[src/rtl/mmio_game_io.sv]
// mmio_game_io -- memory-mapped game I/O block: random number source,
// debounced button event FIFO, LED control and tone control.
//
// Word address map, relative to BASE_ADDR:
//   +0  read   current 32-bit LFSR word (no side effects)
//   +1  read   event pop: {valid, overflow, 22'b0, remaining[3:0], 1'b0, index[2:0]}
//              (the FIFO only pops when rden=1)
//   +2  write  LED control: data_in[3:1] = channel, data_in[0] = on/off
//   +3  write  tone control: data_in[3:1] = tone_sel, data_in[0] = tone_on
//
// Ports:
//   clock, reset      sole clock (rising edge), asynchronous active-low reset
//   wren, rden        processor write strobe and single-cycle read strobe
//   address, data_in  12-bit word address and 32-bit write data
//   q_out, hit        registered read data and address-hit flag, one cycle later
//   buttons           raw asynchronous active-high button inputs
//   leds              active-high LED drive
//   tone_sel, tone_on selected tone index and tone enable
//
// Optional feature macro: MMIO_GAME_IO_FLASH_TIMER_EN
//   defined   -> an LED-on write starts a per-channel FLASH_CYCLES timer and the
//                LED turns itself off when it expires
//   undefined -> LEDs hold until written off; no timers are built
module mmio_game_io #(
   parameter int          NUM_CH          = 4,
   parameter logic [11:0] BASE_ADDR       = 12'd5,
   parameter int          FIFO_DEPTH      = 4,
   parameter int          DEBOUNCE_CYCLES = 500000,
   parameter int          FLASH_CYCLES    = 25000000
) (
   input  logic              clock,
   input  logic              reset,
   input  logic              wren,
   input  logic              rden,
   input  logic [11:0]       address,
   input  logic [31:0]       data_in,
   output logic [31:0]       q_out,
   output logic              hit,
   input  logic [NUM_CH-1:0] buttons,
   output logic [NUM_CH-1:0] leds,
   output logic [2:0]        tone_sel,
   output logic              tone_on
);

   localparam int              AW        = (FIFO_DEPTH > 1) ? $clog2(FIFO_DEPTH) : 1;
   localparam int              CW        = AW + 1;
   localparam int              DW        = $clog2(DEBOUNCE_CYCLES + 1);
   localparam logic [DW-1:0]   DB_LAST   = DW'(DEBOUNCE_CYCLES - 1);
   localparam logic [CW-1:0]   FIFO_FULL = CW'(FIFO_DEPTH);
   localparam logic [3:0]      NUM_CH_L  = 4'(NUM_CH);
   // x^32 + x^22 + x^2 + x + 1 in right-shifting Galois form
   localparam logic [31:0]     LFSR_TAPS = 32'h8020_0003;
`ifdef MMIO_GAME_IO_FLASH_TIMER_EN
   localparam int              FW         = $clog2(FLASH_CYCLES + 1);
   localparam logic [FW-1:0]   FLASH_LOAD = FW'(FLASH_CYCLES);
`endif

   // One LFSR step; a zero result is forced back to the seed so the lock-up
   // state can never persist even after an upset.
   function automatic logic [31:0] lfsr_next(input logic [31:0] s);
      logic [31:0] n;
      if (s[0]) begin
         n = {1'b0, s[31:1]} ^ LFSR_TAPS;
      end else begin
         n = {1'b0, s[31:1]};
      end
      if (n == 32'h0) begin
         return 32'h1;
      end else begin
         return n;
      end
   endfunction

   logic [31:0]       lfsr_q, lfsr_d;
   logic [NUM_CH-1:0] sync1_q, sync1_d, sync2_q, sync2_d;
   logic [NUM_CH-1:0] deb_q, deb_d;
   logic [DW-1:0]     db_cnt_q [NUM_CH];
   logic [DW-1:0]     db_cnt_d [NUM_CH];
   logic [NUM_CH-1:0] pending_q, pending_d;
   logic [2:0]        fifo_mem_q [FIFO_DEPTH];
   logic [2:0]        fifo_mem_d [FIFO_DEPTH];
   logic [AW-1:0]     rd_ptr_q, rd_ptr_d, wr_ptr_q, wr_ptr_d;
   logic [CW-1:0]     count_q, count_d;
   logic              ovf_q, ovf_d;
   logic [NUM_CH-1:0] leds_q, leds_d;
   logic [2:0]        tone_sel_q, tone_sel_d;
   logic              tone_on_q, tone_on_d;
   logic [31:0]       q_out_q, q_out_d;
   logic              hit_q, hit_d;
`ifdef MMIO_GAME_IO_FLASH_TIMER_EN
   logic [FW-1:0]     flash_cnt_q [NUM_CH];
   logic [FW-1:0]     flash_cnt_d [NUM_CH];
`endif

   logic              in_range;
   logic [1:0]        offset;
   logic              rd_evt, wr_led, wr_tone, wr_ch_ok;
   logic [2:0]        wr_ch;
   logic              push_req, push, pop, drop, fifo_valid;
   logic [2:0]        sel_ch, head;
   logic [NUM_CH-1:0] clear_mask, rise;
   logic [3:0]        remaining;
   logic [31:0]       evt_word;
   logic              unused_data;

   assign unused_data = ^data_in[31:4];

   // Next-state logic for every register in the block.
   always_comb begin
      // address decode; 13-bit compare so a base near the top cannot wrap
      in_range = ({1'b0, address} >= {1'b0, BASE_ADDR}) &&
                 ({1'b0, address} <= ({1'b0, BASE_ADDR} + 13'd3));
      offset   = 2'(address - BASE_ADDR);
      rd_evt   = rden && in_range && (offset == 2'd1);
      wr_led   = wren && in_range && (offset == 2'd2);
      wr_tone  = wren && in_range && (offset == 2'd3);
      wr_ch    = data_in[3:1];
      wr_ch_ok = ({1'b0, wr_ch} < NUM_CH_L);

      lfsr_d   = lfsr_next(lfsr_q);
      sync1_d  = buttons;
      sync2_d  = sync1_q;

      // debounce: level flips only after DEBOUNCE_CYCLES differing cycles in a row
      deb_d    = deb_q;
      db_cnt_d = db_cnt_q;
      for (int i = 0; i < NUM_CH; i++) begin
         if (sync2_q[i] != deb_q[i]) begin
            if (db_cnt_q[i] == DB_LAST) begin
               deb_d[i]    = sync2_q[i];
               db_cnt_d[i] = '0;
            end else begin
               db_cnt_d[i] = db_cnt_q[i] + DW'(1);
            end
         end else begin
            db_cnt_d[i] = '0;
         end
      end
      rise = deb_d & ~deb_q;

      // lowest-index pending channel is the push candidate this cycle
      push_req = |pending_q;
      sel_ch   = 3'd0;
      for (int i = NUM_CH - 1; i >= 0; i--) begin
         if (pending_q[i]) begin
            sel_ch = 3'(i);
         end else begin
            sel_ch = sel_ch;
         end
      end
      clear_mask = '0;
      for (int i = 0; i < NUM_CH; i++) begin
         if (push_req && (sel_ch == 3'(i))) begin
            clear_mask[i] = 1'b1;
         end else begin
            clear_mask[i] = 1'b0;
         end
      end
      pending_d = (pending_q & ~clear_mask) | rise;

      // FIFO: a pop frees a slot in the same cycle, so push at full succeeds then
      fifo_valid = (count_q != '0);
      pop        = rd_evt && fifo_valid;
      push       = push_req && ((count_q != FIFO_FULL) || pop);
      drop       = push_req && (count_q == FIFO_FULL) && !pop;
      fifo_mem_d = fifo_mem_q;
      wr_ptr_d   = wr_ptr_q;
      rd_ptr_d   = rd_ptr_q;
      if (push) begin
         fifo_mem_d[wr_ptr_q] = sel_ch;
         wr_ptr_d             = wr_ptr_q + AW'(1);
      end else begin
         wr_ptr_d = wr_ptr_q;
      end
      if (pop) begin
         rd_ptr_d = rd_ptr_q + AW'(1);
      end else begin
         rd_ptr_d = rd_ptr_q;
      end
      case ({push, pop})
         2'b10:   count_d = count_q + CW'(1);
         2'b01:   count_d = count_q - CW'(1);
         default: count_d = count_q;
      endcase
      if (drop) begin
         ovf_d = 1'b1;
      end else if (rd_evt) begin
         ovf_d = 1'b0;
      end else begin
         ovf_d = ovf_q;
      end

      // event word reflects the state before this cycle's pop
      if (fifo_valid) begin
         head      = fifo_mem_q[rd_ptr_q];
         remaining = 4'(count_q - CW'(1));
      end else begin
         head      = 3'd0;
         remaining = 4'd0;
      end
      evt_word = {fifo_valid, ovf_q, 22'd0, remaining, 1'b0, head};

      // LED control
      leds_d = leds_q;
`ifdef MMIO_GAME_IO_FLASH_TIMER_EN
      flash_cnt_d = flash_cnt_q;
      for (int i = 0; i < NUM_CH; i++) begin
         if (wr_led && wr_ch_ok && (wr_ch == 3'(i))) begin
            leds_d[i]      = data_in[0];
            flash_cnt_d[i] = data_in[0] ? FLASH_LOAD : '0;
         end else if (flash_cnt_q[i] != '0) begin
            flash_cnt_d[i] = flash_cnt_q[i] - FW'(1);
            if (flash_cnt_q[i] == FW'(1)) begin
               leds_d[i] = 1'b0;
            end else begin
               leds_d[i] = leds_q[i];
            end
         end else begin
            leds_d[i] = leds_q[i];
         end
      end
`else
      for (int i = 0; i < NUM_CH; i++) begin
         if (wr_led && wr_ch_ok && (wr_ch == 3'(i))) begin
            leds_d[i] = data_in[0];
         end else begin
            leds_d[i] = leds_q[i];
         end
      end
`endif

      // tone control
      if (wr_tone) begin
         tone_sel_d = data_in[3:1];
         tone_on_d  = data_in[0];
      end else begin
         tone_sel_d = tone_sel_q;
         tone_on_d  = tone_on_q;
      end

      // registered read path
      hit_d = in_range;
      if (in_range) begin
         case (offset)
            2'd0:    q_out_d = lfsr_q;
            2'd1:    q_out_d = evt_word;
            default: q_out_d = 32'h0;
         endcase
      end else begin
         q_out_d = 32'h0;
      end
   end

   // State registers with asynchronous active-low reset.
   always_ff @(posedge clock or negedge reset) begin
      if (!reset) begin
         lfsr_q     <= 32'h1;
         sync1_q    <= '0;
         sync2_q    <= '0;
         deb_q      <= '0;
         pending_q  <= '0;
         rd_ptr_q   <= '0;
         wr_ptr_q   <= '0;
         count_q    <= '0;
         ovf_q      <= 1'b0;
         leds_q     <= '0;
         tone_sel_q <= 3'd0;
         tone_on_q  <= 1'b0;
         q_out_q    <= 32'h0;
         hit_q      <= 1'b0;
         for (int i = 0; i < NUM_CH; i++) begin
            db_cnt_q[i] <= '0;
`ifdef MMIO_GAME_IO_FLASH_TIMER_EN
            flash_cnt_q[i] <= '0;
`endif
         end
         for (int i = 0; i < FIFO_DEPTH; i++) begin
            fifo_mem_q[i] <= 3'd0;
         end
      end else begin
         lfsr_q      <= lfsr_d;
         sync1_q     <= sync1_d;
         sync2_q     <= sync2_d;
         deb_q       <= deb_d;
         db_cnt_q    <= db_cnt_d;
         pending_q   <= pending_d;
         fifo_mem_q  <= fifo_mem_d;
         rd_ptr_q    <= rd_ptr_d;
         wr_ptr_q    <= wr_ptr_d;
         count_q     <= count_d;
         ovf_q       <= ovf_d;
         leds_q      <= leds_d;
         tone_sel_q  <= tone_sel_d;
         tone_on_q   <= tone_on_d;
         q_out_q     <= q_out_d;
         hit_q       <= hit_d;
`ifdef MMIO_GAME_IO_FLASH_TIMER_EN
         flash_cnt_q <= flash_cnt_d;
`endif
      end
   end

   assign q_out    = q_out_q;
   assign hit      = hit_q;
   assign leds     = leds_q;
   assign tone_sel = tone_sel_q;
   assign tone_on  = tone_on_q;

endmodule

[config.mk]
export PLATFORM = ihp-sg13g2
export DESIGN_NAME = mmio_game_io
export DESIGN_NICKNAME = d
export VERILOG_FILES = /design/src/rtl/mmio_game_io.sv
export SDC_FILE = /design/constraint.sdc
export NUM_CORES = 1
export LEC_CHECK = 0
export ABC_AREA = 0
export BUFFER_PORTS_ARGS = -buffer_cell sg13g2_buf_2
export CORE_AREA = 22 22 184 187
export DETAILED_ROUTE_END_ITERATION = 10
export DIE_AREA = 0 0 206 209
export PLACE_DENSITY = 0.77
export SLEW_MARGIN = 20
export SYNTH_ARGS = -nofsm -noshare
export SYNTH_HDL_FRONTEND = slang
export SYNTH_SLANG_ARGS = --single-unit
export TNS_END_PERCENT = 20
[constraint.sdc]
create_clock -name clock -period 2.6 [get_ports clock]
set_input_delay 0.13 -clock clock [delete_from_list [all_inputs] [get_ports clock]]
set_output_delay 0.13 -clock clock [all_outputs]
set_load 0.02 [all_outputs]
## Word level (Yosys, flattened, before mapping)

Cells that the tools add are included.

| storage, ports and cells | value |
|---|---|
| bits of input ports | 52 |
| bits in registers | 185 |
| output and inout bits | 41 |

| operators by class | value |
|---|---|
| $lt $le $gt $ge | 6 |
| mux-type cells | 39 |
| add/sub/neg operators | 10 |
| eq/ne operators | 21 |
| reductions and logical operators | 30 |
| bitwise gates (word level) | 8 |

Operators by type and width:

| cell | count |
|---|---|
| $mux 19 | 8 |
| $mux 32 | 3 |
| $add 19x1->19 const B | 4 |
| $eq 19x19->1 const B | 4 |
| $pmux 32 s2 | 1 |
| $logic_not 32->1 | 1 |
| $mux 3 | 7 |
| $logic_and 1x1->1 | 20 |
| $mux 1 | 14 |
| $bwmux 12 | 1 |
| $eq 3x2->1 const B | 4 |
| $ge 12x3->1 const B | 1 |
| $le 12x4->1 const B | 1 |
| $and 4x4->4 | 2 |
| $not 4->4 | 2 |
| $bmux 3 s2 | 1 |
| $demux 3 s2 | 1 |
| $eq 2x2->1 const B | 3 |
| $eq 3x1->1 const B | 2 |
| $ge 3x3->1 const B | 2 |
| $logic_not 3->1 | 2 |
| $not 2->3 | 2 |
| $pmux 3 s2 | 1 |
| $add 2x1->2 const B | 2 |
| other kinds (20) | 25 |

## Longest topological paths before layout

Gate-level depths: netlist of run 1.

| depth | value |
|---|---|
| depth in word-level cells | 10 |
| mapped depth | 8 |
| gate-level depth less buffers | 5 |

## Least setup slack after synthesis of run 1

Ideal clock, no wire load.

| timing | value |
|---|---|
| path kind | reg2reg |
| start point | register pending_q[1] |
| end point | register count_q[1] |
| period minus slack after synthesis | 1167 ps |
| setup slack | 1433 ps |
| arrival | 1051 ps |
| stages on the path, launching flop included | 7 |
| cell sequence | dfrbpq_1 -> buf_8 -> nor4_2 -> nand3_1 -> nor3_2 -> and4_1 -> or3_1 |

| between the ends | value |
|---|---|
| cells in the longest elaborated chain, start to end | 4 |
| elaborated cells on any way between the ends | 6 |
| those cells by class | eq/ne: 2; mux: 1; reduce/logical: 3 |

Ends and longest elaborated chain:

| what | RTL line | text |
|---|---|---|
| from (decl) | 79 | `logic [NUM_CH-1:0] pending_q, pending_d;` |
| from (signal assigned) | 286 | `pending_q <= pending_d;` |
| $reduce_or 4->1 (*) | 142 | `push_req = \|pending_q;` |
| $logic_and 1x1->1 (*) | 164 | `push = push_req && ((count_q != FIFO_FULL) \|\| pop);` |
| $eq 2x1->1 or $eq 2x2->1 (tied branches) | 180 | `case ({push, pop})` |
| $pmux 3 s2 or $reduce_bool 2->1 (tied branches) | - |  |
| to (signal assigned) | 290 | `count_q <= count_d;` |
| to (decl) | 83 | `logic [CW-1:0] count_q, count_d;` |

Mark *: on every way between the ends. The rest lies on a longest branch, timed or not.
A chain may end at the register's enable or synchronous reset.

==> flow_summary.json, run 1 <==
{
  "hold_viol": 0,
  "gp_congestion": 0.496,
  "min_path_cells": 4,
  "drive_above_1_share_pct": 15.9,
  "ir_worst_vdd_mv": 15.3,
  "cts_tree": "built",
  "synth_area_per_cell_sq_um": 20.9,
  "syn2layout_area_growth_pct": 15.6,
  "die_area_sq_um": 43100,
  "grt_pass1_vias": 5219,
  "path_class": "reg -> reg",
  "synth.ff_latch_count": 181,
  "clock_path_buffers": 3,
  "tap_cells": 0,
  "powerDensity_nw_per_um2": 403,
  "drc": 0,
  "portBuffers": 64,
  "dieWidth_um": 206,
  "synth_flop_cell": "dfrbpq_1",
  "track_usage_pct": 6.39,
  "drv_cap": 0,
  "grt_max_degree": 17,
  "antenna_found_initial": 0,
  "setup_viol": 0,
  "rsz0062_at_grt": "false",
  "start_util_pct": 53.6,
  "hold_class": "in -> reg",
  "syn_nets": 725,
  "netlist_area_sq_um": 14100,
  "status": "complete, but fails checks",
  "slew_violations": 0,
  "hold_ws_ns": 0.0568,
  "detail_route.wl_per_cell_um": 25.7,
  "final_area_sq_um": 16300,
  "worst_slew_margin_rel_pct": 83.2,
  "drv_fanout": 1,
  "violations": "fanout limit",
  "cp-start-kind": "flip-flop",
  "cp.arrival_ns": 1.73,
  "r2r-start": "db_cnt_q[38]$_DFF_PN0_",
  "htreeDepth": 5,
  "clock_sinks": 181,
  "reg2reg_to": "db_cnt_q[55]$_DFF_PN0_",
  "coreArea_sq_um": 26300,
  "max_freq_mhz": 672,
  "ys_types": 37,
  "p_leak_uw": 0.745,
  "dp_hpwl_um": 15000,
  "period_share_pct": 57.2,
  "overflow": 0,
  "antenna_cells": 0,
  "drt_iter0_markers": 318,
  "setup-tns-final_ns": 0,
  "ant_nets": 0,
  "synth_common_cells": "dfrbpq_1 (181), nor2_1 (95), xnor2_1 (42)",
  "rows": 43,
  "holdPathEnd": "q_out[31]$_DFF_PN0_",
  "clk_pin_slew_worst_paths_ns": 0.03,
  "cp-end-kind": "flip-flop",
  "pin_count": 93,
  "final_nets": 850,
  "synth_most_common_cell": "dfrbpq_1",
  "routed_wl_um": 20700,
  "cp_max_fo": 6,
  "viasPerCell": 6.27,
  "cp_data_required_time_ns": 2.85,
  "clockRootBuffer": "buf_8",
  "first_pass_iters": 4,
  "synth_warnings": 1,
  "clock_latency_ns": 0.37,
  "cts_inserted_buffers": 49,
  "synth_top_area_share_pct": 63.0,
  "r2r_slack_ns": 1.11,
  "num_vias": 5057,
  "seq_area_frac_synth_pct": 63.0,
  "yosys.area.top_type": "dfrbpq_1",
  "die_y_um": 209,
  "finalCoreUtilization_pct": 61.9,
  "grt_pass1_wl_um": 33100,
  "synthCells": 673,
  "placed_area_sq_um": 14600,
  "ys_top_cells_by_area": "dfrbpq_1 (63%), nor2_1 (4.9%), xnor2_1 (4.3%)",
  "skew_ns": 0.00513,
  "ff2ff_path_depth": 5,
  "min-delay-start": "address[0]",
  "worst_pin_slew_ns": 0.421,
  "min_period_ns": 1.49
}
==> metal layers <==
metal	GRT usage (%)	vias up	part of all wire (%)	routed length (um)
Metal5	0	-	0	0
Metal4	0.0202	0	2.7	567
Metal3	9.51	94	40	8380
Metal2	16.8	2285	57	11800
Metal1	-	2678	-	-
==> flip-flops by register name (all words and copies together) (netlist names) <==
register	count
db_cnt_q	76
lfsr_q	32
ovf_q	1
q_out	32
hit	1
wr_ptr_q	2
rd_ptr_q	2
tone_on	1
deb_q	4
fifo_mem_q	8
pending_q	4
count_q	3
tone_sel	3
leds	4
sync2_q	4
sync1_q	4
==> worst max path at each step <==
stage / from / end / cells after the start
after floorplan: pending_q[1]$_DFF_PN0_ / count_q[1]$_DFFE_PN0P_ / 6
after global placement: address[0] / q_out[28]$_DFF_PN0_ / 9
after detailed placement: address[0] / q_out[27]$_DFF_PN0_ / 9
after CTS: db_cnt_q[38]$_DFF_PN0_ / db_cnt_q[55]$_DFF_PN0_ / 5
after global routing: db_cnt_q[38]$_DFF_PN0_ / db_cnt_q[55]$_DFF_PN0_ / 5
final: db_cnt_q[38]$_DFF_PN0_ / db_cnt_q[55]$_DFF_PN0_ / 5
==> critical path, cell delays in order (launching register included) <==
cell      delay, ns
dfrbpq_1       0.23
nand4_1        0.34
nor4_1         0.43
nand3_1        0.18
xor2_1         0.13
nor2_1         0.05
==> cell type report <==
class | count | area (sq um)
Multi-Input combinational cell | 435 | 4740
Inverter | 18 | 99.8
Clock buffer | 49 | 1500
Clock inverter | 11 | 59.9
Timing Repair Buffer | 113 | 1010
Sequential cell | 181 | 8870
Fill cell | 1222 | 10000
==> report_power, final <==
part	internal (uW)	switching, uW
registers	3750	13.9
logic	39.9	67.6
clock network	1840	860
total	5630	942
==> placed cells by master (no fill, tap or decap) <==
cell / count
dlygate4sd3_1: 8
nand3_1: 25
and4_1: 16
nor3_1: 13
xor2_1: 38
nand3b_1: 1
inv_2: 1
o21ai_1: 14
buf_2: 66
mux2_2: 1
nor2b_1: 12
xnor2_1: 42
nand2_1: 30
nor2_2: 3
a21oi_1: 8
nor4_1: 19
inv_1: 28
nand2b_1: 5
mux2_1: 22
a22oi_1: 7
or4_1: 1
and2_1: 33
or2_1: 4
dfrbpq_1: 181
nor4_2: 4
buf_8: 33
nor3_2: 2
nand4_1: 20
nor2_1: 95
nand2_2: 1
a221oi_1: 1
buf_1: 39
mux4_1: 2
a21o_1: 1
and3_1: 8
nor2b_2: 1
or3_1: 6
buf_16: 16
==> repair_timing <==
| action | in CTS | in global routing |
|---|---|---|
| hold endpoints to repair | 12 | 0 |
| setup buffers | 0 | 0 |
| hold buffers | 8 | 0 |
| resized for setup | 0 | 0 |
==> stage by stage <==
stage	instances	setup slack, ns	power [uW]
after floorplan	673	1.43	3830
after global placement	739	1.06	3890
after detailed placement	739	1.00	3890
after CTS	807	1.09	6600
after global routing	807	0.983	6730
final	807	1.11	6570
==> logic make-up (layout without fill, tap and decap cells) <==
group	Yosys count	in the layout	synth area share [%]
AND/OR/NAND/NOR	299	299	19.7
flip-flops	181	181	63.0
XOR/XNOR	80	80	8.25
buffers and inverters	57	191	3.38
AO/OA/AOI/OAI	31	31	2.15
multiplexers	25	25	3.52
No activity file was read; power rests on OpenSTA's default activity.
==> inputs of run 2 (changes only) <==
==> constraint.sdc (replaced) <==
create_clock -name clock -period 1.4 [get_ports clock]
set_input_delay 0.07 -clock clock [delete_from_list [all_inputs] [get_ports clock]]
set_output_delay 0.07 -clock clock [all_outputs]
set_load 0.02 [all_outputs]
==> run 2 against run 1 <==
Total power increased by 86%. Worst setup slack got worse by 1.0 ns. Largest cell class unchanged. Non-clock buffer count up 13. Combinational power is 95% higher. The run still ends with fanout limit unresolved. Largest power group unchanged. Wire length up 5.0%. Critical endpoint is now fifo_mem_q[3]$_DFFE_PN0P_.
==> flow_summary.json, run 2 (synthesis results as in run 1) <==
{
  "status": "complete, but fails checks",
  "violations": "fanout limit",
  "dp_hpwl_um": 15300,
  "cp.arrival_ns": 1.56,
  "fin_cells": 820,
  "grt_pass1_wl_um": 35000,
  "r2r-start": "db_cnt_q[38]$_DFF_PN0_",
  "portBuffers": 64,
  "cp_common_cell": "mux2_1",
  "ant_nets": 0,
  "drv_fanout": 1,
  "ir_worst_vdd_mv": 24.9,
  "dpl.cell_count": 748,
  "cp-end-kind": "flip-flop",
  "ff2ff_path_depth": 6,
  "min_period_ns": 1.31,
  "clock_sinks": 181,
  "pin_count": 93,
  "first_pass_iters": 5,
  "metal4WireLength_um": 417,
  "setup-tns-final_ns": 0,
  "htreeDepth": 5,
  "largest_register": "db_cnt_q",
  "cp-start-kind": "input port",
  "path_class": "in -> reg",
  "drt_iter0_markers": 231,
  "antenna_cells": 0,
  "slowest_stage": "dlygate4sd3_1",
  "hold_class": "in -> reg",
  "coreArea_sq_um": 26300,
  "tap_cells": 0,
  "cp_cell_sequence": "dlygate4sd3_1, buf_2, nor2_1, mux2_1, nor4_2, o21ai_1, mux2_1",
  "start_util_pct": 53.6,
  "fillerInstances": 1185,
  "drive_above_1_share_pct": 16.7,
  "critPathLaunch": "address[0]",
  "rows": 43,
  "largest_register_ffs": 76,
  "track_usage_pct": 6.80,
  "max_stage_delay_ns": 0.36,
  "rsz0062_at_grt": "false",
  "routed_wl_um": 21800,
  "clock_path_buffers": 3,
  "clockRootBuffer": "buf_8",
  "viasPerCell": 6.26,
  "clk_pin_slew_worst_paths_ns": 0.03,
  "slew_violations": 0,
  "drc": 0,
  "cts_tree": "built",
  "cts_inserted_buffers": 49,
  "antenna_found_initial": 0,
  "num_vias": 5130,
  "powerDensity_nw_per_um2": 742,
  "dieWidth_um": 206,
  "cp_max_fo": 7,
  "die_area_sq_um": 43100,
  "max_freq_mhz": 765,
  "die_y_um": 209,
  "final_common_cell": "dfrbpq_1",
  "final_nets": 863,
  "wl_metal2_um": 12700,
  "skew_ns": 0.00770,
  "drv_cap": 0,
  "min-delay-start": "wren",
  "cp_data_required_time_ns": 1.65,
  "gp_congestion": 0.494,
  "overflow": 0,
  "period_share_pct": 93.4,
  "worst_slew_margin_rel_pct": 88.0,
  "worst_pin_slew_ns": 0.300,
  "clock_latency_ns": 0.37,
  "wl_metal3_um": 8660,
  "p_leak_uw": 0.742,
  "setup_viol": 0,
  "grt_pass1_vias": 5351,
  "min_path_cells": 4,
  "mostFrequentLayoutCells": "dfrbpq_1 (181), nor2_1 (95), buf_2 (71), buf_1 (43), xnor2_1 (42)",
  "syn2layout_area_growth_pct": 16.8,
  "grt_max_degree": 17,
  "hold_viol": 0,
  "detail_route.wl_per_cell_um": 26.5
}
[run 2: worst max-delay path, delay by kind of cell]
kind                   cells  cell delay [ns]
AO/OA/AOI/OAI              1             0.17
multiplexers               2             0.44
buffers and inverters      2             0.46
AND/OR/NAND/NOR            2             0.43
[run 2: cell type report]
type                       instances  area (sq um)  share of cell area [%]
sequential                       181          8870                    53.9
inverter                          18          99.8                   0.607
clock inverter                    11          59.9                   0.364
multi-input combinational        435          4750                    28.9
clock buffer                      49          1500                    9.15
timing repair buffer             126          1160                    7.04
[run 2: path summary, 6_finish.rpt]
path	slack, ns	to
max in group asynchronous	0.56	lfsr_q[20]$_DFF_PN0_
min	0.02	tone_sel[0]$_DFFE_PN0P_
max	0.09	fifo_mem_q[3]$_DFFE_PN0P_
min in group asynchronous	0.29	db_cnt_q[44]$_DFF_PN0_
max reg2reg	0.11	db_cnt_q[50]$_DFF_PN0_
min reg2reg	0.19	sync2_q[0]$_DFF_PN0_
[run 2: routing by layer]
metal | track usage, % | vias up | part of all wire, %
Metal5 | 0 | - | 0
Metal4 | 0 | 0 | 1.9
Metal3 | 9.99 | 74 | 40
Metal2 | 18.1 | 2344 | 58
Metal1 | - | 2712 | -
[run 2: timing repair]
item | 4_1_cts | 5_1_grt
endpoints found under the hold margin | 15 | 0
setup buffers | 0 | 2
setup endpoints to repair | 0 | 4
hold buffers | 10 | 0
gates resized for setup | 0 | 2
[run 2: report_power, final]
group	switching, uW	internal (uW)
sequential	24.2	6960
combinational	129	81.2
clock	1590	3410
total	1750	10500
[run 2: metrics by stage]
step	setup slack, ns	area, sq um	utilization (%)	hold slack [ns]	total power, uW
after floorplan	0.233	14100	-	0.102	7110
after global routing	0.0000353	16400	62.5	0.0122	12500
after global placement	0.143	14700	55.8	0.162	7220
final	0.0926	16400	62.5	0.0237	12200
after detailed placement	0.114	14700	55.8	0.162	7240
after CTS	0.0850	16400	62.4	0.000229	12300
==> inputs of run 3 (changes only) <==
--- a/config.mk
+++ b/config.mk
@@ -7,10 +7,12 @@
 export LEC_CHECK = 0
 export ABC_AREA = 0
 export BUFFER_PORTS_ARGS = -buffer_cell sg13g2_buf_2
-export CORE_AREA = 22 22 184 187
+export CELL_PAD_IN_SITES_DETAIL_PLACEMENT = 1
+export CELL_PAD_IN_SITES_GLOBAL_PLACEMENT = 1
+export CORE_AREA = 22 22 195 198
 export DETAILED_ROUTE_END_ITERATION = 10
-export DIE_AREA = 0 0 206 209
-export PLACE_DENSITY = 0.77
+export DIE_AREA = 0 0 217 220
+export PLACE_DENSITY_LB_ADDON = 0.1
 export SLEW_MARGIN = 20
 export SYNTH_ARGS = -nofsm -noshare
 export SYNTH_HDL_FRONTEND = slang
==> run 3 against run 2 <==
The flow still finishes with violations (fanout limit). Worst setup slack gained 0.0077 ns. Highest routed layer is now Metal5. Critical path depth is the same. Wire length grew 2.9%. Die area grew 11%. Maximum frequency grew 0.59%.
==> flow_summary.json, run 3 (synthesis results as in run 1) <==
{
  "largest_register": "db_cnt_q",
  "gp_congestion": 0.524,
  "cp_cell_sequence": "buf_2, or3_1, nand2_1, nor2_1, dlygate4sd3_1, a21oi_1, nor2_1",
  "clk_pin_slew_worst_paths_ns": 0.03,
  "die_area_sq_um": 47700,
  "cp-end-kind": "flip-flop",
  "cp.arrival_ns": 1.55,
  "final_nets": 871,
  "drv_cap": 0,
  "r2r_slack_ns": 0.10,
  "mostFrequentLayoutCells": "dfrbpq_1 (181), nor2_1 (95), buf_2 (71), buf_1 (48), xnor2_1 (42)",
  "hold_viol": 0,
  "syn2layout_area_growth_pct": 17.3,
  "drc": 0,
  "detail_route.wl_per_cell_um": 27.0,
  "clock_sinks": 181,
  "path_class": "reg -> reg",
  "antenna_found_initial": 0,
  "viasPerCell": 6.15,
  "overflow": 0,
  "grt_max_degree": 17,
  "cts_inserted_buffers": 49,
  "tap_cells": 0,
  "setup_ws_ns": 0.100,
  "period_share_pct": 92.8,
  "hold_ws_ns": 0.0266,
  "p_leak_uw": 0.886,
  "rows": 46,
  "htreeDepth": 5,
  "violations": "fanout limit",
  "largest_register_ffs": 76,
  "grt_pass1_vias": 5529,
  "dp_worst_setup_slack_ns": 0.0687,
  "drive_above_1_share_pct": 16.4,
  "clockRootBuffer": "buf_8",
  "hold_class": "in -> reg",
  "clock_path_buffers": 3,
  "reg2reg_to": "q_out[31]$_DFF_PN0_",
  "cts_tree": "built",
  "final_common_cell": "dfrbpq_1",
  "skew_ns": 0.00641,
  "die_y_um": 220,
  "drt_iter0_markers": 212,
  "cp_data_required_time_ns": 1.65,
  "dp_hpwl_um": 16100,
  "r2r-start": "count_q[0]$_DFFE_PN0P_",
  "track_usage_pct": 6.43,
  "ff2ff_path_depth": 7,
  "clock_latency_ns": 0.37,
  "worst_slew_margin_rel_pct": 87.3,
  "cp_max_fo": 8,
  "status": "complete, but fails checks",
  "worst_pin_slew_ns": 0.318,
  "setup_viol": 0,
  "min_period_ns": 1.30,
  "slowest_stage": "dlygate4sd3_1",
  "ir_worst_vdd_mv": 9.80,
  "total_power_uw": 12200,
  "cp_common_cell": "nor2_1",
  "holdPathEnd": "tone_sel[0]$_DFFE_PN0P_",
  "drv_fanout": 1,
  "pin_count": 93,
  "grt_pass1_wl_um": 36500,
  "powerDensity_nw_per_um2": 741,
  "start_util_pct": 46.9,
  "cts_setup_buffers": 0,
  "routed_wl_um": 22400,
  "dieWidth_um": 217,
  "min-delay-start": "wren",
  "setup-tns-final_ns": 0,
  "ant_nets": 0,
  "rsz0062_at_grt": "false",
  "slew_violations": 0,
  "antenna_cells": 0,
  "fillerInstances": 1782,
  "max_freq_mhz": 769,
  "max_stage_delay_ns": 0.42,
  "cp-start-kind": "flip-flop",
  "min_path_cells": 4,
  "coreArea_sq_um": 30000,
  "first_pass_iters": 4,
  "portBuffers": 64,
  "num_vias": 5095
}
## run 3: worst max-delay path, delay by kind of cell, from the launching register on
family,cells,cell delay (ns)
buffers and inverters,2,0.54
AND/OR/NAND/NOR,4,0.40
flip-flops,1,0.19
AO/OA/AOI/OAI,1,0.04
## run 3: layout make-up
class	instances	area, sq um	area share (%)
sequential	181	8870	53.7
clock inverter	11	59.9	0.363
multi-input combinational	435	4750	28.8
clock buffer	49	1500	9.11
timing repair buffer	134	1230	7.47
inverter	18	99.8	0.604
## run 3: power by group
part | internal (uW) | switching [uW] | total [uW]
combinational | 84.2 | 129 | 214
sequential | 6960 | 25.9 | 6990
clock | 3410 | 1630 | 5040
## run 3: how the worst max path moves through the flow
stage                           start                          to  slack, ns
4_1_cts        count_q[0]$_DFFE_PN0P_         q_out[31]$_DFF_PN0_       0.04
5_1_grt        count_q[0]$_DFFE_PN0P_         q_out[31]$_DFF_PN0_       0.02
3_3_place_gp               address[0]  fifo_mem_q[10]$_DFFE_PN0P_       0.14
3_5_place_dp               address[0]   fifo_mem_q[6]$_DFFE_PN0P_       0.07
2_1_floorplan  pending_q[1]$_DFF_PN0_      count_q[1]$_DFFE_PN0P_       0.23
6_report       count_q[0]$_DFFE_PN0P_         q_out[31]$_DFF_PN0_       0.10
## run 3: layer usage
metal	part of all wire, %	wire, um	GRT usage (%)
Metal2	60	13300	17.6
Metal3	40	8940	9.16
Metal4	0.39	88	0
Metal5	0.040	9	0
## run 3: timing repair
item,CTS,global route
hold buffers,13,0
setup endpoints to repair,0,2
resized for setup,0,2
endpoints found under the hold margin,16,0
## run 3: through the flow
step,area (sq um),instances,util (%)
2_1_floorplan,14100,673,-
3_5_place_dp,14700,755,49.0
3_3_place_gp,14700,755,49.0
4_1_cts,16500,828,54.9
6_report,16500,828,55.0
5_1_grt,16500,828,55.0
